==> config.mk <==
export PLATFORM = asap7
export DESIGN_NAME = add1_carry_normalizer
export DESIGN_NICKNAME = d
export VERILOG_FILES = /design/src/rtl/add1_norm_pkg.sv /design/src/rtl/add3_column_sum.sv /design/src/rtl/add1_carry_normalizer.sv
export SDC_FILE = /design/constraint.sdc
export NUM_CORES = 1
export LEC_CHECK = 0
export BUFFER_PORTS_ARGS = -buffer_cell BUFx2_ASAP7_75t_R
export CAP_MARGIN = 20
export CORE_MARGIN = 0.5
export CORE_UTILIZATION = 35
export CORNER = TC
export CTS_BUF_LIST = BUFx4_ASAP7_75t_R BUFx8_ASAP7_75t_R BUFx16f_ASAP7_75t_R
export DETAILED_ROUTE_END_ITERATION = 12
export SYNTH_ARGS = -nofsm -noshare
export SYNTH_HDL_FRONTEND = slang
export SYNTH_SLANG_ARGS = --single-unit
==> constraint.sdc <==
# times in ps, capacitances in fF
create_clock -name clk -period 1535 [get_ports clk]
set_clock_uncertainty 5 [all_clocks]
set_input_delay 383.75 -clock clk [delete_from_list [all_inputs] [get_ports clk]]
set_output_delay 383.75 -clock clk [all_outputs]
set_load 1 [all_outputs]
==> src/rtl/add1_norm_pkg.sv <==
// -----------------------------------------------------------------------------
// add1_norm_pkg
// Shared widths and state encoding for the radix-78 carry normalizer.
//   RADIX   : digit width in bits
//   SUM_W   : width of each partial-sum input (two digits)
//   CARRY_W : running-carry width; 3*(2^SUM_W-1) + (2^CARRY_W-1) fits in
//             SUM_W+2 bits, so the column sum never overflows
//   IDX_W   : width of the output digit index (wraps, no saturation)
// -----------------------------------------------------------------------------
package add1_norm_pkg;

  localparam int RADIX   = 78;
  localparam int SUM_W   = 2 * RADIX;
  localparam int CARRY_W = SUM_W + 2 - RADIX;
  localparam int IDX_W   = 8;

  // RUN accepts columns; FLUSH0/FLUSH1 emit the low and high halves of the
  // final carry as the two trailing digits of an operand.
  typedef enum logic [1:0] {
    RUN    = 2'd0,
    FLUSH0 = 2'd1,
    FLUSH1 = 2'd2
  } norm_state_e;

endpackage

==> src/rtl/add3_column_sum.sv <==
// -----------------------------------------------------------------------------
// add3_column_sum
// Combinational column adder: three SUM_W-bit partial sums plus the optional
// running carry, evaluated at SUM_W+2 bits, then split into the normalized
// digit (low RADIX bits) and the outgoing carry (remaining CARRY_W bits).
// Ports:
//   i_res_0..2  : partial sums of the current column
//   i_use_carry : 0 on the first column of an operand (carry ignored)
//   i_carry     : running carry from the previous column
//   o_digit     : S[RADIX-1:0]
//   o_carry     : S >> RADIX
// -----------------------------------------------------------------------------
module add3_column_sum
  import add1_norm_pkg::*;
(
  input  logic [SUM_W-1:0]   i_res_0,
  input  logic [SUM_W-1:0]   i_res_1,
  input  logic [SUM_W-1:0]   i_res_2,
  input  logic               i_use_carry,
  input  logic [CARRY_W-1:0] i_carry,
  output logic [RADIX-1:0]   o_digit,
  output logic [CARRY_W-1:0] o_carry
);

  logic [SUM_W+1:0] w_carry_ext;
  logic [SUM_W+1:0] w_sum;

  assign w_carry_ext = i_use_carry ? {{(SUM_W+2-CARRY_W){1'b0}}, i_carry} : '0;

  assign w_sum = {2'b00, i_res_0} + {2'b00, i_res_1} + {2'b00, i_res_2} + w_carry_ext;

  assign o_digit = w_sum[RADIX-1:0];
  assign o_carry = w_sum[SUM_W+1:RADIX];

endmodule

==> src/rtl/add1_carry_normalizer.sv <==
// -----------------------------------------------------------------------------
// add1_carry_normalizer
// Column-serial carry normalizer behind the radix-78 partial-product adder.
// Each accepted column yields one RADIX-bit digit one cycle later; after the
// column flagged last, the final carry is flushed as two extra digits, the
// second of which carries out_last. N columns -> N+2 digits, indices 0..N+1.
// Ports:
//   clk, rst_n            : clock, asynchronous active-low reset
//   in_valid / in_ready   : column handshake (in_ready is combinational
//                           from out_ready; there is no skid buffer)
//   in_first / in_last    : operand framing
//   res_0..res_2          : SUM_W-bit partial sums of the column
//   out_valid / out_ready : digit handshake
//   out_digit, out_idx    : normalized digit and its position in the operand
//   out_last              : final (second flush) digit of the operand
// -----------------------------------------------------------------------------
module add1_carry_normalizer
  import add1_norm_pkg::*;
(
  input  logic             clk,
  input  logic             rst_n,
  input  logic             in_valid,
  output logic             in_ready,
  input  logic             in_first,
  input  logic             in_last,
  input  logic [SUM_W-1:0] res_0,
  input  logic [SUM_W-1:0] res_1,
  input  logic [SUM_W-1:0] res_2,
  output logic             out_valid,
  input  logic             out_ready,
  output logic [RADIX-1:0] out_digit,
  output logic [IDX_W-1:0] out_idx,
  output logic             out_last
);

  norm_state_e        r_state,     w_state_next;
  logic [CARRY_W-1:0] r_carry,     w_carry_next;
  logic [IDX_W-1:0]   r_idx,       w_idx_next;
  logic               r_out_valid, w_out_valid_next;
  logic [RADIX-1:0]   r_out_digit, w_out_digit_next;
  logic [IDX_W-1:0]   r_out_idx,   w_out_idx_next;
  logic               r_out_last,  w_out_last_next;

  logic               w_slot_free;
  logic               w_in_xfer;
  logic [RADIX-1:0]   w_col_digit;
  logic [CARRY_W-1:0] w_col_carry;
  logic [IDX_W-1:0]   w_col_idx;

  add3_column_sum u_column_sum (
    .i_res_0     (res_0),
    .i_res_1     (res_1),
    .i_res_2     (res_2),
    .i_use_carry (!in_first),
    .i_carry     (r_carry),
    .o_digit     (w_col_digit),
    .o_carry     (w_col_carry)
  );

  // The output register can take a new digit when empty or being drained now.
  assign w_slot_free = !r_out_valid || out_ready;
  assign in_ready    = (r_state == RUN) && w_slot_free;
  assign w_in_xfer   = in_valid && in_ready;

  // A first column restarts numbering regardless of what idx held.
  assign w_col_idx = in_first ? '0 : r_idx;

  always_comb begin
    w_state_next     = r_state;
    w_carry_next     = r_carry;
    w_idx_next       = r_idx;
    w_out_digit_next = r_out_digit;
    w_out_idx_next   = r_out_idx;
    w_out_last_next  = r_out_last;
    // Drained digit clears valid; any load below re-asserts it in the same
    // cycle, giving one digit per cycle when the consumer keeps up.
    w_out_valid_next = r_out_valid && !out_ready;

    unique case (r_state)
      RUN: begin
        if (w_in_xfer) begin
          w_out_digit_next = w_col_digit;
          w_carry_next     = w_col_carry;
          w_out_valid_next = 1'b1;
          w_out_last_next  = 1'b0;
          w_out_idx_next   = w_col_idx;
          w_idx_next       = w_col_idx + IDX_W'(1);
          if (in_last) begin
            w_state_next = FLUSH0;
          end
        end
      end
      FLUSH0: begin
        if (w_slot_free) begin
          w_out_digit_next = r_carry[RADIX-1:0];
          w_out_valid_next = 1'b1;
          w_out_last_next  = 1'b0;
          w_out_idx_next   = r_idx;
          w_idx_next       = r_idx + IDX_W'(1);
          w_state_next     = FLUSH1;
        end
      end
      FLUSH1: begin
        if (w_slot_free) begin
          // Upper carry bits are few; zero-extend them to a full digit.
          w_out_digit_next = {{(2*RADIX-CARRY_W){1'b0}}, r_carry[CARRY_W-1:RADIX]};
          w_out_valid_next = 1'b1;
          w_out_last_next  = 1'b1;
          w_out_idx_next   = r_idx;
          w_carry_next     = '0;
          w_idx_next       = '0;
          w_state_next     = RUN;
        end
      end
      default: begin
        w_state_next = RUN;
      end
    endcase
  end

  always_ff @(posedge clk or negedge rst_n) begin
    if (!rst_n) begin
      r_state     <= RUN;
      r_carry     <= '0;
      r_idx       <= '0;
      r_out_valid <= 1'b0;
      r_out_digit <= '0;
      r_out_idx   <= '0;
      r_out_last  <= 1'b0;
    end else begin
      r_state     <= w_state_next;
      r_carry     <= w_carry_next;
      r_idx       <= w_idx_next;
      r_out_valid <= w_out_valid_next;
      r_out_digit <= w_out_digit_next;
      r_out_idx   <= w_out_idx_next;
      r_out_last  <= w_out_last_next;
    end
  end

  assign out_valid = r_out_valid;
  assign out_digit = r_out_digit;
  assign out_idx   = r_out_idx;
  assign out_last  = r_out_last;

endmodule
* Word-level counts from Yosys, hierarchy flattened *
Index checks and enable logic that the tools add are counted.

word-level totals
  flip-flop bits (word level) = 178
  bits in latches = 0
  memory bits (writable) = 0
  ROM bits = 0
  output and inout port bits = 89
  logic and storage cells = 62
  memories = 0

operators by class
  add/subtract/negate cells = 5
  multipliers = 0
  div/mod/pow operators = 0
  magnitude comparators = 0
  equal/unequal tests = 7
  shift operators = 0
  multiplexer cells = 28
  bitwise logic cells = 0
  reductions and logical operators = 15

operators with widths
  operator                                       count
  2-to-1 mux 80 bit                              3
  2-to-1 mux 78 bit                              3
  case mux 78 bit (3 select lines)               1
  case mux 80 bit (2 select lines)               1
  adder 158 x 156 -> 158 bit                     1
  adder 158 bit                                  1
  adder 156 x 156 -> 157 bit                     1
  2-to-1 mux 8 bit                               6
  case mux 8 bit (3 select lines)                1
  adder 8 x 1 -> 8 bit, second input constant    2
  case mux 8 bit (2 select lines)                1
  2-to-1 mux 2 bit                               4
  inequality test 2 bit, second input constant   4
  AND reduction 4 bit                            2
  case mux 2 bit (3 select lines)                1
  AND reduction 3 bit                            2
  2-to-1 mux 1 bit                               5
  nonzero test 2 bit                             2
  logical AND 1 bit                              3
  case mux 1 bit (3 select lines)                1
  nonzero test 3 bit                             1
  == test 2 x 1 -> 1 bit, second input constant  1
  == test 2 bit, second input constant           1
  zero test 1 bit                                2
  5 further kinds                                5

* Depth between registers and ports, before layout *
Gate-level depths: netlist of the first run.

  depth after elaboration = 6
  depth in mapped cells = 33
  mapped depth without buffers = 33

* Cells and area by module *
Synthesis of the first run repeated with hierarchy kept, for this count alone.

unflattened totals
  cell total of the unflattened synthesis = 4,510
  area total of the unflattened synthesis = 523.291 µm²

by module, submodules not included
  module                 instances  cells each  area an instance (µm²)  sequential area each (µm²)
  add3_column_sum        1          3,523       385.641                 0.000
  add1_carry_normalizer  1          987         137.650                 67.476

* Least setup slack after synthesis of the first run *
OpenSTA, ideal clock, no wires.

  path kind = input-to-reg
  start = input port res_0[0]
  end = register r_carry[72]
  setup time = 27.1 ps
  data arrival time = 1,341.2 ps
  required time = 1,502.9 ps
  path slack = 161.6 ps
  cell stages on the path = 33
  path buffers = 0
  cells stage by stage = AND2x2 -> FAx1 -> INVx1 -> AO221x1 -> AO31x2 -> AO32x1 -> OA21x2 -> NOR3x1 -> INVx1 -> AO221x1 -> XNOR2x2 -> FAx1 -> AND2x2 -> MAJx2 -> AO21x1 -> AO21x1 -> AO21x1 -> AO21x1 -> AO21x1 -> AO21x1 -> AO21x1 -> OA31x2 -> OA211x2 -> OA211x2 -> OR2x2 -> AO21x1 -> AO32x1 -> AO211x2 -> AO221x1 -> AO221x1 -> AO221x1 -> XNOR2x1 -> OAI22x1

between the ends
  cells in the longest elaborated chain, start to end = 5

ends and longest elaborated chain
  element                           line                          text
  start, declared                   add1_carry_normalizer.sv:26   input logic [SUM_W-1:0] res_0,
  adder 156 x 156 -> 157 bit        add3_column_sum.sv:30         assign w_sum = {2'b00, i_res_0} + {2'b00, i_res_1} + {2'b00, i_res_2} + w_carry_ext;
  adder 158 x 156 -> 158 bit        add3_column_sum.sv:30
  adder 158 bit                     add3_column_sum.sv:30
  2-to-1 mux 80 bit                 add1_carry_normalizer.sv:81   if (w_in_xfer) begin
  case mux 80 bit (2 select lines)  add1_carry_normalizer.sv:79   unique case (r_state)
  end signal, assigned              add1_carry_normalizer.sv:132  r_carry <= w_carry_next;
  end, declared                     add1_carry_normalizer.sv:37   logic [CARRY_W-1:0] r_carry, w_carry_next;

No other way between the ends. The select of a mux whose other input is x is not followed.
A chain may end at the register's enable or synchronous reset.

* Worst setup path after layout of the first run *
  start = input port res_1[40]
  end = register r_carry[72]

between the ends
  cells in the longest elaborated chain, start to end = 5

ends and longest elaborated chain
  element                           line                         text
  start, declared                   add1_carry_normalizer.sv:27  input logic [SUM_W-1:0] res_1,
  adder 156 x 156 -> 157 bit        add3_column_sum.sv:30
  adder 158 x 156 -> 158 bit        add3_column_sum.sv:30
  adder 158 bit                     add3_column_sum.sv:30
  2-to-1 mux 80 bit                 add1_carry_normalizer.sv:81
  case mux 80 bit (2 select lines)  add1_carry_normalizer.sv:79

No other way between the ends. The select of a mux whose other input is x is not followed.

==> results.ini, run 1 <==
[finish]
drive_gt1_frac=0.534
area_growth_pct=10.8
finish.utilization=0.389
antenna_cells=0
fin_nets=6246

[synthesis]
netlist_instances=4999
synth-async-reset-ratio=1.00
ys_ff_latch=178
yosysMostFrequentCell=AND2x2
synth_cell_types=46
synth_ff_type=DFFASRHQNx1
synthTopCellsByArea=AND2x2, XOR2x2, DFFASRHQNx1, AO21x1, XNOR2x2
syn_area_um2=593
synth_common_cells=AND2x2, AO21x1, XOR2x2
netlist.top_cell.by_area=AND2x2
avgSynthCellArea_um2=0.119
yosys_warnings=1
synth_top_area_share=0.135
synth_seq_area_share=0.114

[clocking]
cts_setup_buffers=0
clk_pin_slew_ps=15
ctsHoldBuffers=0
clkLatencyLatePin_ps=88
cts-root-buf=BUFx8
clock_sinks=178
cts_tree=done
cts_max_level=4
clockBufferDepth=2
cts_resized=0
cts_inserted_buffers=17

[sta]
fin_tns_setup_ps=0
finalHoldViolCount=0
period_needed_ps=1448
max_freq_ghz=0.690
slew_viol_final=0
worst_slew_pin_slew_ps=249
grt_setup_unrepaired=false
timing.final.crit_share=0.944
slew_headroom=0.221
finalSetupViolations=0

[run]
drv_cap=0

[power]
pwr-share-comb=0.785
switchingPower_uw=975
p_clk_frac=0.072
leakage_nw=508
ir_drop_v=0.00162
p_seq_frac=0.144
switching_share=0.454
power.density_nw_per_um2=3270
p_int_mw=1.17

[global_route]
grtUsageTotal=0.138
grt_first_pass_wirelength_mm=29.1
grt_pass1_vias=44970
grt_overflow=0
grt_max_degree=102

[worst_setup_path]
cp_num_buf_inv=1
rr_endpoint=r_carry[71]$_DFFE_PN0P_
arrival_ps=1498
cp_common_cell=AO21x1
crit_family=compound AO/OA/AOI/OAI gates
r2r_start=r_carry[2]$_DFFE_PN0P_
endpoint_kind=flop
critPathRequiredTime_ps=1584
critPathLaunchType=primary input
critPathMaxStageDelay_ps=138
crit_fanout=8
reg2reg_slack_ps=572
path_class=in -> reg
cp_slowest_cell=FAx1
reg2reg_depth=24

[floorplanning]
rows=152
core_area_um2=1690
die_h_um=42.1
fp.dieW_um=42.1
io_pins=563
start_util=0.351
fp.dieArea_um2=1780

[placement]
dp_hpwl_mm=18.7
port_buffers=562
place_congestion=0.668

[detailed_routing]
m4_length_mm=2.61
wl_m2_mm=7.79
routed-via-count=52508
drtAntennaViolNets=0
drc=0
drt_iter0_markers=1227
wire_per_inst_um=3.48
finalWirelength_mm=21.2
vias_per_cell=8.63
dr.pass1.iters=5
wl_m3_mm=9.88

[hold_path]
hold_path_end=out_idx[2]$_DFFE_PN0P_
hold_start=out_idx[2]$_DFFE_PN0P_
whs_path_depth=1
hold_path.class=reg -> reg

[status]
status=complete, no violations

==> registers in the layout (all words and copies together) (netlist names) <==
| name | cells |
|---|---|
| out_last | 1 |
| r_idx | 8 |
| r_carry | 80 |
| out_digit | 78 |
| out_idx | 8 |
| out_valid | 1 |
| r_state | 2 |
==> cell type report <==
cell class	count	area, um^2
well taps	381	11.1
inverters	275	12.0
flip-flops and latches	178	67.5
tie cells	178	7.79
clock inverters	13	2.80
multi-input cells	4458	506
repair buffers	582	43.3
fillers	8822	1030
clock buffers	19	5.66
==> cell families (layout without fill, tap and decap cells) <==
kind of cell,count (synthesis),after routing,share of synthesized area
buffers and inverters,362,889,0.0312
and+or+nand+nor,1826,1826,0.279
other,1,178,0.0000738
adders and majority gates,345,345,0.0865
DFF,178,178,0.114
AOI/OAI and AO/OA,1584,1584,0.299
xor gates and xnor gates,703,703,0.190
==> metal layers <==
metal  global-route usage  part of all wire
M2                  0.313              0.37
M3                  0.272              0.47
M4                 0.0538              0.12
M5                 0.0338             0.041
M6                      0          0.000047
M7                      0           0.00028
==> how the worst max path moves through the flow <==
stage                    from                      end  cells past startpoint  slack [ps]
finish              res_1[40]  r_carry[72]$_DFFE_PN0P_                     29          87
global route         res_0[0]  r_carry[77]$_DFFE_PN0P_                     32          83
CTS                 res_1[40]  r_carry[72]$_DFFE_PN0P_                     29         111
detailed placement  res_1[40]  r_carry[72]$_DFFE_PN0P_                     29          28
global placement    res_1[40]  r_carry[72]$_DFFE_PN0P_                     29          32
floorplan            res_0[0]  r_carry[72]$_DFFE_PN0P_                     33         162
==> power by group through the flow <==
| stage | Combinational (mW) | Sequential (mW) | Clock [mW] |
|---|---|---|---|
| after floorplan | 1.39 | 0.278 | 0 |
| after global placement | 1.66 | 0.311 | 0 |
| after detailed placement | 1.67 | 0.311 | 0 |
| after CTS | 1.67 | 0.308 | 0.155 |
| after global routing | 1.74 | 0.311 | 0.160 |
| final | 1.68 | 0.308 | 0.154 |
==> per-stage QoR <==
| stage | hold WS, ps | power, mW | setup slack, ps | std cells | cell area [um^2] |
|---|---|---|---|---|---|
| final | 50.6 | 2.15 | 86.5 | 6084 | 657 |
| after global routing | 52.7 | 2.21 | 83.1 | 6084 | 657 |
| after CTS | 51.4 | 2.13 | 111 | 6083 | 656 |
| after detailed placement | 51.9 | 1.98 | 27.5 | 6051 | 648 |
| after global placement | 51.5 | 1.97 | 31.9 | 6051 | 648 |
| after floorplan | 49.8 | 1.67 | 162 | 5176 | 600 |
==> layout by cell type, fill, tap and decap left out, types with 10 or more instances in the layout <==
cell,n
AO22x1,11
OA211x2,137
NOR2x1,79
OA31x2,13
OA21x2,154
MAJx2,263
AOI22x1,10
INVx1,275
OR3x1,78
BUFx2,561
AO31x2,23
BUFx16f,16
FAx1,82
OR2x2,186
OR4x1,28
OAI21x1,85
OAI22x1,79
AO21x1,713
AOI211x1,12
DFFASRHQNx1,178
AOI221x1,12
AND5x1,18
AO32x1,48
XOR2x2,421
AND3x1,214
NAND3x1,14
AND2x2,916
AO211x2,24
AO221x1,125
NOR3x1,16
XNOR2x2,281
BUFx3,16
TIEHIx1,178
AND4x1,139
AOI21x1,124
NAND2x1,132
No activity file was read; power rests on OpenSTA's default activity.
==> inputs of run 2 (changes only) <==
--- a/config.mk
+++ b/config.mk
@@ -7,7 +7,7 @@
 export LEC_CHECK = 0
 export BUFFER_PORTS_ARGS = -buffer_cell BUFx2_ASAP7_75t_R
 export CAP_MARGIN = 20
-export CORE_MARGIN = 0.5
+export CORE_MARGIN = 3
 export CORE_UTILIZATION = 35
 export CORNER = TC
 export CTS_BUF_LIST = BUFx4_ASAP7_75t_R BUFx8_ASAP7_75t_R BUFx16f_ASAP7_75t_R
==> constraint.sdc (replaced) <==
# times in ps, capacitances in fF
create_clock -name clk -period 1535 [get_ports clk]
set_clock_uncertainty 5 [all_clocks]
set_input_delay 76.75 -clock clk [delete_from_list [all_inputs] [get_ports clk]]
set_output_delay 76.75 -clock clk [all_outputs]
set_load 1 [all_outputs]
==> run 2 against run 1 <==
Net effect:
- critical path depth did not move
- power is 0.16% lower
- register-to-register slack lost 12 ps
- die area rose by 25%
- global-route usage shrank 2.3 points
- cell area is 0.14% lower
- highest routed layer unchanged
- non-clock buffer count is 8 lower
- via count increased by 0.52%
==> results.ini, run 2 (same netlist as run 1, synthesis figures left out) <==
[status]
status=complete, no violations

[worst_setup_path]
reg2reg_depth=24  ; unchanged
cp_num_buf_inv=1  ; unchanged
critPathRequiredTime_ps=1585  ; about the same
r2r_start=r_carry[2]$_DFFE_PN0P_
cp_slowest_cell=FAx1
crit_start=res_1[40]
cp_common_cell=AO21x1
crit_family=compound AO/OA/AOI/OAI gates
path_class=in -> reg
critPathMaxStageDelay_ps=134  ; -4 ps
rr_endpoint=r_carry[71]$_DFFE_PN0P_
worst-path-stages=29  ; unchanged
reg2reg_slack_ps=560  ; -12 ps
arrival_ps=1191  ; -307 ps
crit_fanout=8  ; unchanged
critPathLaunchType=primary input
endpoint_kind=flop
endpoint=r_carry[72]$_DFFE_PN0P_

[floorplanning]
fp.dieW_um=47.1  ; +12%
fp.dieArea_um2=2220  ; +25%
die_h_um=47.1  ; +12%
io_pins=563  ; unchanged
start_util=0.354  ; +0.00233
core_area_um2=1680  ; -0.66%
rows=151  ; -0.66%

[sta]
max_freq_ghz=0.877  ; +27%
layout_setup_ws_ps=395  ; +308 ps
fin_tns_setup_ps=0  ; unchanged
worst_slew_pin_slew_ps=281  ; +31.6 ps
slew_viol_final=0  ; unchanged
finalSetupViolations=0  ; unchanged
slew_headroom=0.122  ; -0.0988
period_needed_ps=1140  ; -308 ps
grt_setup_unrepaired=false
finalHoldViolCount=0  ; unchanged
timing.final.crit_share=0.743  ; -0.201

[detailed_routing]
wire_per_inst_um=3.70  ; +6.5%
m4_length_mm=3.07  ; +17%
wl_m3_mm=10.1  ; +1.9%
drtAntennaViolNets=0  ; unchanged
vias_per_cell=8.69  ; +0.71%
dr.pass1.iters=5  ; unchanged
wl_m2_mm=7.89  ; +1.2%
routed-via-count=52783  ; +0.52%
drt_iter0_markers=1294  ; +5.5%
drc=0  ; unchanged
finalWirelength_mm=22.5  ; +6.3%

[finish]
top_register=r_carry
antenna_cells=0  ; unchanged
largest_reg_flops=80  ; unchanged
regArea_um2=67.5  ; unchanged
multiInputGateArea_um2=506  ; unchanged
layout_common_cells=AND2x2, AO21x1, BUFx2
area_growth_pct=10.7
postLayoutCellArea_um2=656  ; -0.14%
fin_nets=6238  ; -0.13%
layout_commonest_cell=AND2x2
drive_gt1_frac=0.534  ; -0.000654
fillers=8725  ; -1.1%

[clocking]
clkLatencyLatePin_ps=91  ; +2 ps
cts-root-buf=BUFx8
cts_max_level=4  ; unchanged
cts_inserted_buffers=17  ; unchanged
cts_resized=0  ; unchanged
clk_pin_slew_ps=15  ; about the same
clock_sinks=178  ; unchanged
cts_tree=done
clockBufferDepth=2  ; unchanged

[placement]
dp_hpwl_mm=20.0  ; +6.7%
port_buffers=562  ; unchanged
place_congestion=0.671  ; +0.57%
pre_cts_slack_ps=329  ; +302 ps
place_area_um2=647  ; -0.14%

[global_route]
grt_max_degree=109  ; +6.9%
grt_pass1_vias=45182  ; +0.47%
grt_overflow=0  ; unchanged
grt_first_pass_wirelength_mm=30.6  ; +5.1%
grtUsageTotal=0.115  ; -0.0225

[power]
pwr-share-comb=0.785  ; about the same
leakage_nw=507  ; -0.20%
switching_share=0.455  ; +0.00121
ir_drop_v=0.00130  ; -20%
p_clk_frac=0.071  ; about the same
switchingPower_uw=976  ; +0.11%
p_int_mw=1.17  ; -0.38%
power.density_nw_per_um2=3270  ; about the same
p_seq_frac=0.144  ; about the same

[hold_path]
hold_path.class=in -> reg

[run]
drv_cap=0  ; unchanged

run 2: cell types whose count changed in the layout (fill, tap and decap cells not counted):
cell / change
BUFx10: -1
CKINVDCx6p67: +1
BUFx6f: +2
INVx4: -2
INVx6: -1
INVx8: -1
CKINVDCx5p33: -1
BUFx8: -1
BUFx2: +1
INVx3: +1
BUFx3: -10
INVx5: +4
run 2: cell type report:
| type | count | area share |
|---|---|---|
| Tap cell | 378 | 0.0168 |
| Inverter | 275 | 0.0183 |
| Sequential cell | 178 | 0.103 |
| Timing Repair Buffer | 574 | 0.0650 |
| Tie cell | 178 | 0.0119 |
| Clock buffer | 18 | 0.00836 |
| Clock inverter | 14 | 0.00438 |
| Multi-Input combinational cell | 4458 | 0.772 |
run 2: timing repair:
action	4_1_cts	5_1_grt
setup buffers	0	0
hold buffers	0	1
endpoints found under the hold margin	0	5
endpoints found under the setup margin	0	0
run 2: metrics by stage:
stage          power (mW)  cells  hold WS [ps]   util
2_1_floorplan        1.67   5176          49.8      -
5_1_grt              2.21   6073          3.03  0.391
3_5_place_dp         1.98   6039          51.8  0.386
4_1_cts              2.13   6071          4.50  0.391
6_report             2.14   6073          10.4  0.391
3_3_place_gp         1.97   6039          51.5  0.386
run 2: worst min path at each step:
stage / end / slack, ps / depth (start not counted) / start
6_report: r_state[0]$_DFFE_PN0P_ / 10 / 2 / in_last
5_1_grt: r_state[0]$_DFFE_PN0P_ / 3 / 2 / in_last
4_1_cts: r_state[0]$_DFFE_PN0P_ / 4 / 2 / in_last
3_5_place_dp: out_idx[4]$_DFFE_PN0P_ / 52 / 1 / out_idx[4]$_DFFE_PN0P_
3_3_place_gp: out_idx[3]$_DFFE_PN0P_ / 51 / 1 / out_idx[3]$_DFFE_PN0P_
2_1_floorplan: out_idx[0]$_DFFE_PN0P_ / 50 / 1 / out_idx[0]$_DFFE_PN0P_
run 2: power by group through the flow:
stage	clock network, mW	logic, mW	registers [mW]
finish	0.152	1.68	0.308
global route	0.159	1.74	0.311
CTS	0.154	1.67	0.308
detailed placement	0	1.67	0.312
global placement	0	1.66	0.311
floorplan	0	1.39	0.278
run 2: metal layers:
layer,vias up,track usage,part of all wire
M7,-,0,0.00027
M6,6,0,0.00067
M5,14,0.0443,0.065
M4,576,0.0576,0.14
M3,3618,0.220,0.45
M2,29622,0.244,0.35
M1,18947,-,-
==> inputs of run 3 (changes only) <==
--- a/config.mk
+++ b/config.mk
@@ -5,6 +5,7 @@
 export SDC_FILE = /design/constraint.sdc
 export NUM_CORES = 1
 export LEC_CHECK = 0
+export ABC_AREA = 1
 export BUFFER_PORTS_ARGS = -buffer_cell BUFx2_ASAP7_75t_R
 export CAP_MARGIN = 20
 export CORE_MARGIN = 3
==> constraint.sdc (replaced) <==
# times in ps, capacitances in fF
create_clock -name clk -period 1020 [get_ports clk]
set_clock_uncertainty 5 [all_clocks]
set_input_delay 51 -clock clk [delete_from_list [all_inputs] [get_ports clk]]
set_output_delay 51 -clock clk [all_outputs]
set_load 1 [all_outputs]
==> run 3 against run 2 <==
Net effect:
- the flow now finishes with violations (slew limit)
- flip-flop and latch count did not move
- wire length rose by 30%
- via count rose by 26%
- non-clock buffer count rose by 4
- first-iteration DRC count fell by 31%
- hold slack got worse by 7.7 ps
- highest routed layer is now M6
- clock-buffer cell count fell by 1
==> results.ini, run 3 <==
[status]
status=finished with violations
failed_checks=slew limit

[global_route]
grt_max_degree=83  ; -24%
grt_first_pass_wirelength_mm=39.8  ; +30%
grtUsageTotal=0.123  ; +0.00803
grt_overflow=0  ; unchanged
grt_pass1_vias=58276  ; +29%

[hold_path]
whs_path_depth=2  ; unchanged
hold_start=in_last
hold_path_end=r_state[0]$_DFFE_PN0P_
hold_path.class=in -> reg

[synthesis]
netlist_instances=7183  ; +44%
synth_ff_type=DFFASRHQNx1
netlist.top_cell.by_area=OAI21x1
yosysMostFrequentCell=INVx1
avgSynthCellArea_um2=0.105  ; -12%
synth-async-reset-ratio=1.00  ; unchanged
synth_cell_types=42  ; -8.7%
syn_area_um2=751  ; +27%
synth_top_area_share=0.124  ; -0.0112
synth_common_cells=INVx1, AND2x2, OAI21x1
ys_ff_latch=178  ; unchanged
synthTopCellsByArea=OAI21x1, AOI21x1, AND2x2, DFFASRHQNx1, NAND2x1
yosys_warnings=1  ; unchanged
synth_seq_area_share=0.0899  ; -0.0240

[worst_setup_path]
crit_start=res_0[0]
crit_fanout=5  ; -3
cp_num_buf_inv=4  ; +3
r2r_start=r_carry[2]$_DFFE_PN0P_
critPathMaxStageDelay_ps=69  ; -66 ps
crit_family=simple AND/OR/NAND/NOR gates
endpoint_kind=flop
reg2reg_slack_ps=217  ; -343 ps
cp_slowest_cell=FAx1
critPathLaunchType=primary input
critPathRequiredTime_ps=1058  ; -527 ps
path_class=in -> reg
reg2reg_depth=24  ; unchanged
rr_endpoint=r_carry[57]$_DFFE_PN0P_
arrival_ps=882  ; -309 ps

[placement]
port_buffers=562  ; unchanged
dp_hpwl_mm=26.9  ; +35%
pre_cts_slack_ps=121  ; -208 ps
place_congestion=0.692  ; +3.0%
dp.cells=8297  ; +37%
place_area_um2=809  ; +25%

[clocking]
cts_setup_buffers=0  ; unchanged
cts_inserted_buffers=17  ; unchanged
clk_pin_slew_ps=15  ; about the same
ctsHoldBuffers=1  ; +1
clockBufferDepth=2  ; unchanged
cts_max_level=4  ; unchanged
clkLatencyLatePin_ps=71  ; -19 ps
clock_sinks=178  ; unchanged
cts-root-buf=BUFx16f
cts_resized=0  ; unchanged
cts_tree=done

[sta]
period_needed_ps=844
finalHoldViolCount=0  ; unchanged
timing.final.crit_share=0.827
worst_slew_pin_slew_ps=323  ; +42.2 ps
max_freq_ghz=1.19
slew_viol_final=14  ; +14
grt_setup_unrepaired=false
finalSetupViolations=0  ; unchanged
slew_headroom=-0.00974  ; -0.132
hold_slack_ps=2.70  ; -7.72 ps
layout_setup_ws_ps=176  ; -219 ps
fin_tns_setup_ps=0  ; unchanged

[detailed_routing]
vias_per_cell=7.99  ; -8.1%
drc=0  ; unchanged
drt_iter0_markers=890  ; -31%
drtAntennaViolNets=0  ; unchanged
finalWirelength_mm=29.2  ; +30%
dr.pass1.iters=5  ; unchanged
routed-via-count=66537  ; +26%
wire_per_inst_um=3.51  ; -5.3%

[finish]
finish.utilization=0.385  ; -0.00619
fillers=11193  ; +28%
top_register=r_carry
antenna_cells=0  ; unchanged
regArea_um2=67.5  ; unchanged
layout_common_cells=INVx1, AND2x2, OAI21x1
largest_reg_flops=80  ; unchanged
drive_gt1_frac=0.288  ; -0.245
postLayoutCellArea_um2=818  ; +25%
area_growth_pct=9.01
fin_nets=8449  ; +35%
multiInputGateArea_um2=627  ; +24%
final_cell_count_no_fill=8332  ; +37%
layout_commonest_cell=INVx1

[floorplanning]
fp.dieArea_um2=2740  ; +23%
io_pins=563  ; unchanged
core_area_um2=2120  ; +27%
start_util=0.353  ; about the same
die_h_um=52.3  ; +11%
fp.dieW_um=52.3  ; +11%
rows=170  ; +13%

[power]
power.density_nw_per_um2=4230  ; +29%
leakage_nw=603  ; +19%
ir_drop_v=0.00256  ; +97%
power_mw=3.46  ; +61%

[run]
drv_cap=0  ; unchanged

[run 3: where the power goes]
part	total, mW	internal, mW	leakage (nW)	switching (mW)
logic	2.78	1.14	560	1.64
registers	0.438	0.343	30.9	0.0943
clock network	0.242	0.128	11.6	0.114
total	3.46	1.61	603	1.84
[run 3: final cells by class]
cell class                 instances  share of cell area
timing repair buffer             578              0.0524
clock buffer                      17             0.00666
tie                              178             0.00951
inverter                        1165              0.0631
tap                              426              0.0152
clock inverter                    15             0.00460
sequential                       178              0.0825
multi-input combinational       5775               0.766
[run 3: logic make-up after synthesis]
| kind of cell | count (synthesis) | share of synthesized area |
|---|---|---|
| XOR/XNOR | 479 | 0.102 |
| AND/OR/NAND/NOR | 2722 | 0.344 |
| adder cells (fa/ha/maj) | 86 | 0.0230 |
| other | 1 | 0.0000583 |
| buffers and inverters | 1229 | 0.0750 |
| AO/OA/AOI/OAI | 2488 | 0.366 |
| flip-flops | 178 | 0.0899 |
[run 3: worst reg2reg max path, delay by kind of cell (launching register included)]
family                     cells  stage delay [ps]
buffers and inverters          5              101
DFF                            1               63
AOI/OAI and AO/OA             14              364
and+or+nand+nor                3               84
adders and majority gates      2              160
[run 3: worst max path at each step]
stage | to | cells after the start
final | r_carry[59]$_DFFE_PN0P_ | 31
after global routing | r_carry[59]$_DFFE_PN0P_ | 31
after CTS | r_carry[53]$_DFFE_PN0P_ | 30
after detailed placement | r_carry[59]$_DFFE_PN0P_ | 30
after global placement | r_carry[59]$_DFFE_PN0P_ | 30
after floorplan | r_carry[59]$_DFFE_PN0P_ | 29
[run 3: per-layer routing]
layer | vias up | part of all wire | wire (um) | global-route usage
M7 | - | 0 | 0 | 0
M6 | 0 | 0.00017 | 5 | 0
M5 | 8 | 0.060 | 1760 | 0.0451
M4 | 526 | 0.16 | 4720 | 0.0682
M3 | 4869 | 0.43 | 12600 | 0.226
M2 | 36717 | 0.35 | 10200 | 0.267
M1 | 24417 | - | - | -
